## src/rtl/partition_xfer_packer_pkg.sv

```systemverilog
// Shared encodings and defaults for the partition boundary packer.
// Imported by the lane packer and the top-level FSM.
package partition_xfer_packer_pkg;

  localparam int WORD_W_DEF = 16;
  localparam int NWORDS_DEF = 4;

  typedef enum logic [1:0] {
    IDLE    = 2'd0,
    COLLECT = 2'd1,
    HOLD    = 2'd2
  } pxp_state_e;

endpackage

```

## src/rtl/partition_lane_packer.sv

```systemverilog
// Lane counter and indexed write buffer.
// Packs boundary words LSB-first into one wide word.
module partition_lane_packer
  import partition_xfer_packer_pkg::*;
#(
  parameter int WORD_W = WORD_W_DEF,
  parameter int NWORDS = NWORDS_DEF
) (
  input  logic                     clk,
  input  logic                     rst,
  input  logic                     clr,
  input  logic                     wr_en,
  input  logic [WORD_W-1:0]        din,
  output logic [WORD_W*NWORDS-1:0] pack_q,
  output logic [WORD_W*NWORDS-1:0] pack_wr,
  output logic                     last_lane
);

  localparam int OUT_W  = WORD_W * NWORDS;
  localparam int LANE_W = (NWORDS > 1) ? $clog2(NWORDS) : 1;
  localparam logic [LANE_W-1:0] LAST = LANE_W'(NWORDS - 1);

  logic [LANE_W-1:0] lane_q, lane_d;
  logic [OUT_W-1:0]  pack_d;

  assign last_lane = (lane_q == LAST);

  // pack_wr is the buffer with this cycle's write applied, so a
  // same-cycle last word can be published without waiting a cycle.
  always_comb begin
    pack_wr = pack_q;
    if (wr_en)
      pack_wr[lane_q*WORD_W +: WORD_W] = din;
  end

  always_comb begin
    lane_d = lane_q;
    pack_d = pack_wr;
    if (clr) begin
      lane_d = '0;
      pack_d = '0;
    end else if (wr_en) begin
      lane_d = last_lane ? '0 : lane_q + LANE_W'(1);
    end
  end

  always_ff @(posedge clk) begin
    if (rst) begin
      lane_q <= '0;
      pack_q <= '0;
    end else begin
      lane_q <= lane_d;
      pack_q <= pack_d;
    end
  end

endmodule

```

## src/rtl/partition_xfer_packer.sv

```systemverilog
// Collects NWORDS solver words per time step and publishes the packed
// word with a one-cycle valuation strobe at the step boundary.
module partition_xfer_packer
  import partition_xfer_packer_pkg::*;
#(
  parameter int WORD_W     = WORD_W_DEF,
  parameter int NWORDS     = NWORDS_DEF,
  parameter int STEP_CNT_W = 16
) (
  input  logic                     clk,
  input  logic                     rst,
  input  logic                     step_start,
  input  logic                     step_end,
  input  logic [WORD_W-1:0]        din,
  input  logic                     din_valid,
  output logic                     din_ready,
  output logic [WORD_W*NWORDS-1:0] pdata,
  output logic                     valuation_sig,
  output logic [STEP_CNT_W-1:0]    step_count,
  output logic                     underrun_err,
  output logic                     overrun_err,
  input  logic                     err_clr
);

  localparam int OUT_W = WORD_W * NWORDS;

  pxp_state_e state_q, state_d;

  logic [OUT_W-1:0]      pdata_q, pdata_d;
  logic                  vsig_q, vsig_d;
  logic [STEP_CNT_W-1:0] cnt_q, cnt_d;
  logic                  und_q, und_d;
  logic                  ovr_q, ovr_d;

  logic             clr, xfer, last_lane, complete;
  logic             pub, und_set, ovr_set;
  logic [OUT_W-1:0] pack_q, pack_wr;

  assign din_ready = (state_q == COLLECT);
  assign xfer      = din_valid & din_ready;
  assign complete  = xfer & last_lane;

  partition_lane_packer #(
    .WORD_W (WORD_W),
    .NWORDS (NWORDS)
  ) u_lane (
    .clk       (clk),
    .rst       (rst),
    .clr       (clr),
    .wr_en     (xfer),
    .din       (din),
    .pack_q    (pack_q),
    .pack_wr   (pack_wr),
    .last_lane (last_lane)
  );

  always_comb begin
    state_d = state_q;
    clr     = 1'b0;
    pub     = 1'b0;
    und_set = 1'b0;
    ovr_set = 1'b0;
    unique case (state_q)
      IDLE: begin
        und_set = step_end;
        if (step_start) begin
          clr     = 1'b1;
          state_d = COLLECT;
        end
      end
      COLLECT: begin
        if (step_end) begin
          pub     = complete;
          und_set = ~complete;
          clr     = 1'b1;
          state_d = step_start ? COLLECT : IDLE;
        end else if (step_start) begin
          ovr_set = 1'b1;
          clr     = 1'b1;
          state_d = COLLECT;
        end else if (complete) begin
          state_d = HOLD;
        end
      end
      HOLD: begin
        if (step_end) begin
          pub     = 1'b1;
          clr     = 1'b1;
          state_d = step_start ? COLLECT : IDLE;
        end else if (step_start) begin
          ovr_set = 1'b1;
          clr     = 1'b1;
          state_d = COLLECT;
        end
      end
      default: begin
        clr     = 1'b1;
        state_d = IDLE;
      end
    endcase
  end

  always_comb begin
    vsig_d  = pub;
    pdata_d = pub ? pack_wr : pdata_q;
    cnt_d   = cnt_q + (pub ? STEP_CNT_W'(1) : '0);
    und_d   = und_set | (und_q & ~err_clr);
    ovr_d   = ovr_set | (ovr_q & ~err_clr);
  end

  always_ff @(posedge clk) begin
    if (rst) begin
      state_q <= IDLE;
      pdata_q <= '0;
      vsig_q  <= 1'b0;
      cnt_q   <= '0;
      und_q   <= 1'b0;
      ovr_q   <= 1'b0;
    end else begin
      state_q <= state_d;
      pdata_q <= pdata_d;
      vsig_q  <= vsig_d;
      cnt_q   <= cnt_d;
      und_q   <= und_d;
      ovr_q   <= ovr_d;
    end
  end

  assign pdata         = pdata_q;
  assign valuation_sig = vsig_q;
  assign step_count    = cnt_q;
  assign underrun_err  = und_q;
  assign overrun_err   = ovr_q;

endmodule

```

## config.mk

```make
export PLATFORM = ihp-sg13g2
export DESIGN_NAME = partition_xfer_packer
export DESIGN_NICKNAME = d
export VERILOG_FILES = /design/src/rtl/partition_xfer_packer_pkg.sv /design/src/rtl/partition_lane_packer.sv /design/src/rtl/partition_xfer_packer.sv
export SDC_FILE = /design/constraint.sdc
export NUM_CORES = 1
export LEC_CHECK = 0
export BUFFER_PORTS_ARGS = -buffer_cell sg13g2_buf_1
export CAP_MARGIN = 20
export CORE_AREA = 35 35 165 219
export CTS_BUF_LIST = sg13g2_buf_16
export CTS_CLUSTER_DIAMETER = 30
export DETAILED_ROUTE_END_ITERATION = 8
export DIE_AREA = 0 0 200 254
export PLACE_DENSITY = 0.78
export SETUP_SLACK_MARGIN = 0.5
export SYNTH_ARGS = -nofsm -noshare
export SYNTH_HDL_FRONTEND = slang
export SYNTH_HIERARCHICAL = 1
export SYNTH_SLANG_ARGS = --single-unit
```

## constraint.sdc

```tcl
create_clock -name clk -period 1.9 [get_ports clk]
set_input_delay 0.19 -clock clk [delete_from_list [all_inputs] [get_ports clk]]
set_output_delay 0.19 -clock clk [all_outputs]
set_load 0.05 [all_outputs]
```

# ---- Word-level counts from Yosys, hierarchy flattened
# Cells that the tools add are included.
dict set report totals {
  in_bits 22
  word_cells 49
  out_inout_bits 84
  reg_bits 151
}
dict set report op_classes {
  n_reduce_logical 3
  bitwise 8
  n_addsub 3
  eq_ne 4
  mux 21
  n_shift 2
}
# operator n
set op_table {}
lappend op_table {{$bwmux W64} 1}
lappend op_table {{$mux W64} 1}
lappend op_table {{$shift A16 B34 Y64 const A} 1}
lappend op_table {{$shiftx A16 B34 Y64} 1}
lappend op_table {{$neg A6 Y34} 1}
lappend op_table {{$add A16 B1 Y16} 1}
lappend op_table {{$mux W2} 6}
lappend op_table {{$mux W1} 9}
lappend op_table {{$pmux W1 S2} 3}
lappend op_table {{$pmux W2 S3} 1}
lappend op_table {{$and A1 B1 Y1} 4}
lappend op_table {{$eq A2 B2 Y1 const B} 2}
lappend op_table {{$ne A4 B3 Y1 const B} 1}
lappend op_table {{$reduce_or A2 Y1} 2}
lappend op_table {{$add A2 B1 Y2 const B} 1}
lappend op_table {{$eq A2 B1 Y1 const B} 1}
lappend op_table {{$logic_not A2 Y1} 1}
lappend op_table {{$not A1 Y1} 2}
lappend op_table {{$or A1 B1 Y1} 2}

# ---- Longest topological paths before layout
dict set report logic_depth {
  depth_word 7
  depth_mapped 9
  ltp_nobuf 7
}

# ---- Cells and area by module
# The synthesis kept the hierarchy.
# mod area_each_um2 n_inst cells_each seq_area_each_um2
set by_module_without_submodules {}
lappend by_module_without_submodules {partition_xfer_packer 7333.8 1 422 4164.0}
lappend by_module_without_submodules {partition_lane_packer 5815.2 1 257 3233.3}

# ---- Worst setup path before layout
# OpenSTA, ideal clock, no wires.
dict set report synth_timing {
  path_kind {register to register}
  start {register state_q[0]}
  end {register pdata_q[0], in the netlist pdata[0]}
  path_slack_ns 0.378
  stages_incl_launch_ff 9
  n_path_buf 1
  t_arrival_ns 1.396
  setup_time_ns 0.126
  required_time_ns 1.774
  period_less_slack_ns 1.522
  cell_sequence {dfrbpq_1 > nor2b_2 > and2_1 > inv_4 > nor3_2 > buf_8 > mux2_1 > nand3_1 > a21oi_1}
}
dict set report synth_between {
  elab_cells_between_ends 7
  cone_classes {eq/ne: 2; mux: 3; bitwise: 2}
}
# element line
set synth_rtl {}
lappend synth_rtl {{start: declaration} partition_xfer_packer.sv:27} ;# pxp_state_e state_q, state_d;
lappend synth_rtl {{start signal: assignment} partition_xfer_packer.sv:120} ;# state_q <= state_d;
lappend synth_rtl {{$eq A2 B1 Y1} partition_xfer_packer.sv:39} ;# assign din_ready = (state_q == COLLECT);
lappend synth_rtl {{via din_ready} partition_xfer_packer.sv:16} ;# output logic din_ready,
lappend synth_rtl {{$and A1 B1 Y1} partition_xfer_packer.sv:40} ;# assign xfer = din_valid & din_ready;
lappend synth_rtl {{via xfer} partition_xfer_packer.sv:35} ;# logic clr, xfer, last_lane, complete;
lappend synth_rtl {{$mux W64} partition_lane_packer.sv:32} ;# if (wr_en)
lappend synth_rtl {{via pack_wr[0]} partition_xfer_packer.sv:37} ;# logic [OUT_W-1:0] pack_q, pack_wr;
lappend synth_rtl {{end signal: assignment} partition_xfer_packer.sv:121} ;# pdata_q <= pdata_d;
lappend synth_rtl {{end: declaration} partition_xfer_packer.sv:29} ;# logic [OUT_W-1:0] pdata_q, pdata_d;
# The timed path passes the listed nets, and every way through them passes these cells.
# A chain may end at the register's enable or synchronous reset.

# ---- Worst setup path after layout
dict set report layout_timing {
  start {register state_q[0]}
  end {register pdata_q[62], in the netlist pdata[62]}
}
dict set report layout_between {
  elab_cells_between_ends 7
  cone_classes {eq/ne: 2; mux: 3; bitwise: 2}
}
# element line
set layout_rtl {}
lappend layout_rtl {{$eq A2 B1 Y1} partition_xfer_packer.sv:39}
lappend layout_rtl {{$and A1 B1 Y1} partition_xfer_packer.sv:40}
lappend layout_rtl {{via xfer} partition_xfer_packer.sv:35}
lappend layout_rtl {{$mux W64} partition_lane_packer.sv:32}
lappend layout_rtl {{via pack_wr[62]} partition_xfer_packer.sv:37}
# The timed path passes the listed nets, and every way through them passes these cells.

==> flow_summary.toml <==
[place]
gp_congestion = 0.5247
post-place-ws_ps = 334.0
portBuffers = 105
dpl.cell_count = 964
dp_hpwl_um = 21870

[drt]
antenna_left = 0
drt-total-wl_um = 29540
drt-wirelength-per-cell_um = 28.44
via_count = 6033
via_per_inst = 5.807
drt-initial-drc-count = 463
post-route-drc-count = 0
firstDrtPassIters = 4

[cells_and_area]
syn2layout_area_growth_pct = 33.49
fillerInstances = 911
fin_nets = 1054
drive_gt1_frac = 0.08470
antenna_cells = 0
final_cells = 1039

[clock_tree]
path_clk_slew_ps = 20
h-tree-depth = 5
clockRootBuffer = "buf_16"
numCtsBuffers = 49
clk_latency_ps = 290
cts_tree = "built"
clock_path_buffers = 3
cts_sinks = 151

[timing]
setup_viol = 0
tns_ps = 0
tightestPinTransition_ps = 273.6
slew_headroom = 0.8909
fmax_ghz = 0.7370
rsz0062_at_grt = "no"
fin_crit_sh = 0.7142
slew_viol_final = 0
hold_viol_final = 0
clock_skew_ps = 6.014
fin_crit_ps = 1357
finalWorstSetupSlack_ps = 543.1
drv_fanout = 1

[critical_path]
ff2ff_path_depth = 8
cp_data_arrival_time_ps = 1510
worst-setup-path-type = "reg2reg"
endpoint_kind = "flop"
cp-start-kind = "flop"
path_cells = "nor2b_2 > and2_2 > nand3_1 > buf_4 > buf_2 > mux2_1 > nand3_1 > a21oi_1"
cp_slowest_cell = "dfrbpq_2"
cp_common_cell = "nand3_1"
crit_required_ps = 2050
critPathMaxFanout = 7
max_stage_delay_ps = 210

[synthesis]
syn_inst = 679
synth_top_area_frac = 0.5626
synth_area_leaders = "dfrbpq_1, mux2_1, and2_1"
synth.distinct_cells = 32
synthTopCellsByCount = "dfrbpq_1, mux2_1, and2_1"
ys_ff_latch = 151
ys_seq_area_frac = 0.5626
netlist_area_sq_um = 13150
synth_ff_type = "dfrbpq_1"
yosysWarnings = 4
synth.most_common_cell = "dfrbpq_1"
avgSynthCellArea_sq_um = 19.37
yosysTopAreaCell = "dfrbpq_1"

[outcome]
violations = "max-fanout violations"
status = "complete, but fails checks"

[floorplan]
die_w_um = 200
ios = 106
fp-row-count = 47
tap_cells = 0
dieArea_sq_um = 50800
initial_core_util = 0.5711
coreArea_sq_um = 23020
die_h_um = 254

[flow_run]
drv_cap = 0

[min_path]
whs_path_depth = 2
hp-class = "in2reg"

[global_routing]
grt_max_degree = 17
grtUsageTotal = 0.07755
grt_pass1_wl_um = 44500
antenna_found_initial = 0
overflow = 0
first_global_vias = 6064

[power_and_ir_drop]
power_mw = 9.629
power_density_nw_per_um2 = 548.6
cellLeakagePower_nw = 480.9
vdd_drop_max_uv = 10420
-- area by class of cell --
class	count	area (sq um)	share of cell area
Inverter	8	48.99	0.002791
Tie cell	151	1096	0.06244
Timing Repair Buffer	215	1691	0.09634
Clock buffer	49	2223	0.1266
Sequential cell	151	7403	0.4217
Multi-Input combinational cell	456	5042	0.2873
Clock inverter	9	48.99	0.002791
-- cells by family (layout without fill, tap and decap cells) --
logic type	count (synthesis)	in the layout	share of synthesized area
AO/OA/AOI/OAI	142	142	0.09880
buffers and inverters	70	281	0.05437
AND/OR/NAND/NOR	219	219	0.1526
other	2	151	0.001104
flip-flops	151	151	0.5626
XOR/XNOR	2	2	0.002208
multiplexers	93	93	0.1283
-- what timing repair did --
action | CTS | global route
pin swaps | 2 | 2
setup buffers | 13 | 4
setup endpoints to repair | 94 | 66
resized for setup | 13 | 17
hold buffers | 0 | 0
-- cell usage in the layout, fill, tap and decap left out, drive strengths merged --
| cell type | Yosys | routed |
|---|---|---|
| inv | 8 | 17 |
| nand2b | 1 | 1 |
| nor2 | 21 | 21 |
| nor4 | 6 | 6 |
| dfrbpq | 151 | 151 |
| a221oi | 1 | 1 |
| xor2 | 1 | 1 |
| buf | 62 | 264 |
| a21o | 1 | 1 |
| and2 | 87 | 87 |
| nand3 | 69 | 69 |
| o21ai | 69 | 69 |
| nor2b | 12 | 12 |
| a22oi | 1 | 1 |
| nand2 | 6 | 6 |
| nand3b | 6 | 6 |
| a21oi | 70 | 70 |
| mux2 | 93 | 93 |
| nand4 | 2 | 2 |
| nor3 | 7 | 7 |
| and4 | 1 | 1 |
| xnor2 | 1 | 1 |
| tiehi | 2 | 151 |
| or3 | 1 | 1 |
-- worst max-delay path: cells and delay by family, from the launching register on --
family | cells | cell delay [ps]
DFF | 1 | 210
and+or+nand+nor | 4 | 500
muxes | 1 | 170
AOI/OAI and AO/OA | 1 | 90
buffers and inverters | 2 | 250
-- through the flow --
stage / area [sq um] / util / hold slack [ps]
finish: 17550 / 0.7623 / 60.81
global route: 17550 / 0.7623 / 53.23
CTS: 17440 / 0.7573 / 46.10
detailed placement: 15020 / 0.6522 / 294.3
global placement: 15020 / 0.6522 / 289.9
floorplan: 14230 / - / 251.4
-- metal layers --
layer | wire length, um | up-vias | global-route usage
Metal1 | - | 3040 | -
Metal2 | 16300 | 2803 | 0.2053
Metal3 | 11730 | 188 | 0.1092
Metal4 | 1505 | 2 | 0.005446
Metal5 | 9 | - | 0
-- path summary, 6_finish.rpt --
| kind | slack [ps] | startpoint | endpoint |
|---|---|---|---|
| min | 60 | step_start | state_q[1] |
| min reg2reg | 310 | pdata[23] | pdata[23] |
| max | 540 | state_q[0] | pdata[62] |
| max reg2reg | 540 | state_q[0] | pdata[62] |
-- registers in the layout (all words and copies together), names as in the netlist --
signal         flops
state_q            2
underrun_err       1
u_lane/pack_q     64
step_count        16
valuation_sig      1
u_lane/lane_q      2
overrun_err        1
pdata             64
-- report_power, final --
part | total, mW | switching (mW) | internal [mW]
clock | 5.07 | 1.32 | 3.74
sequential | 4.33 | 0.00466 | 4.32
combinational | 0.231 | 0.167 | 0.0639
Note: power is estimated with default switching activity, not from simulation.
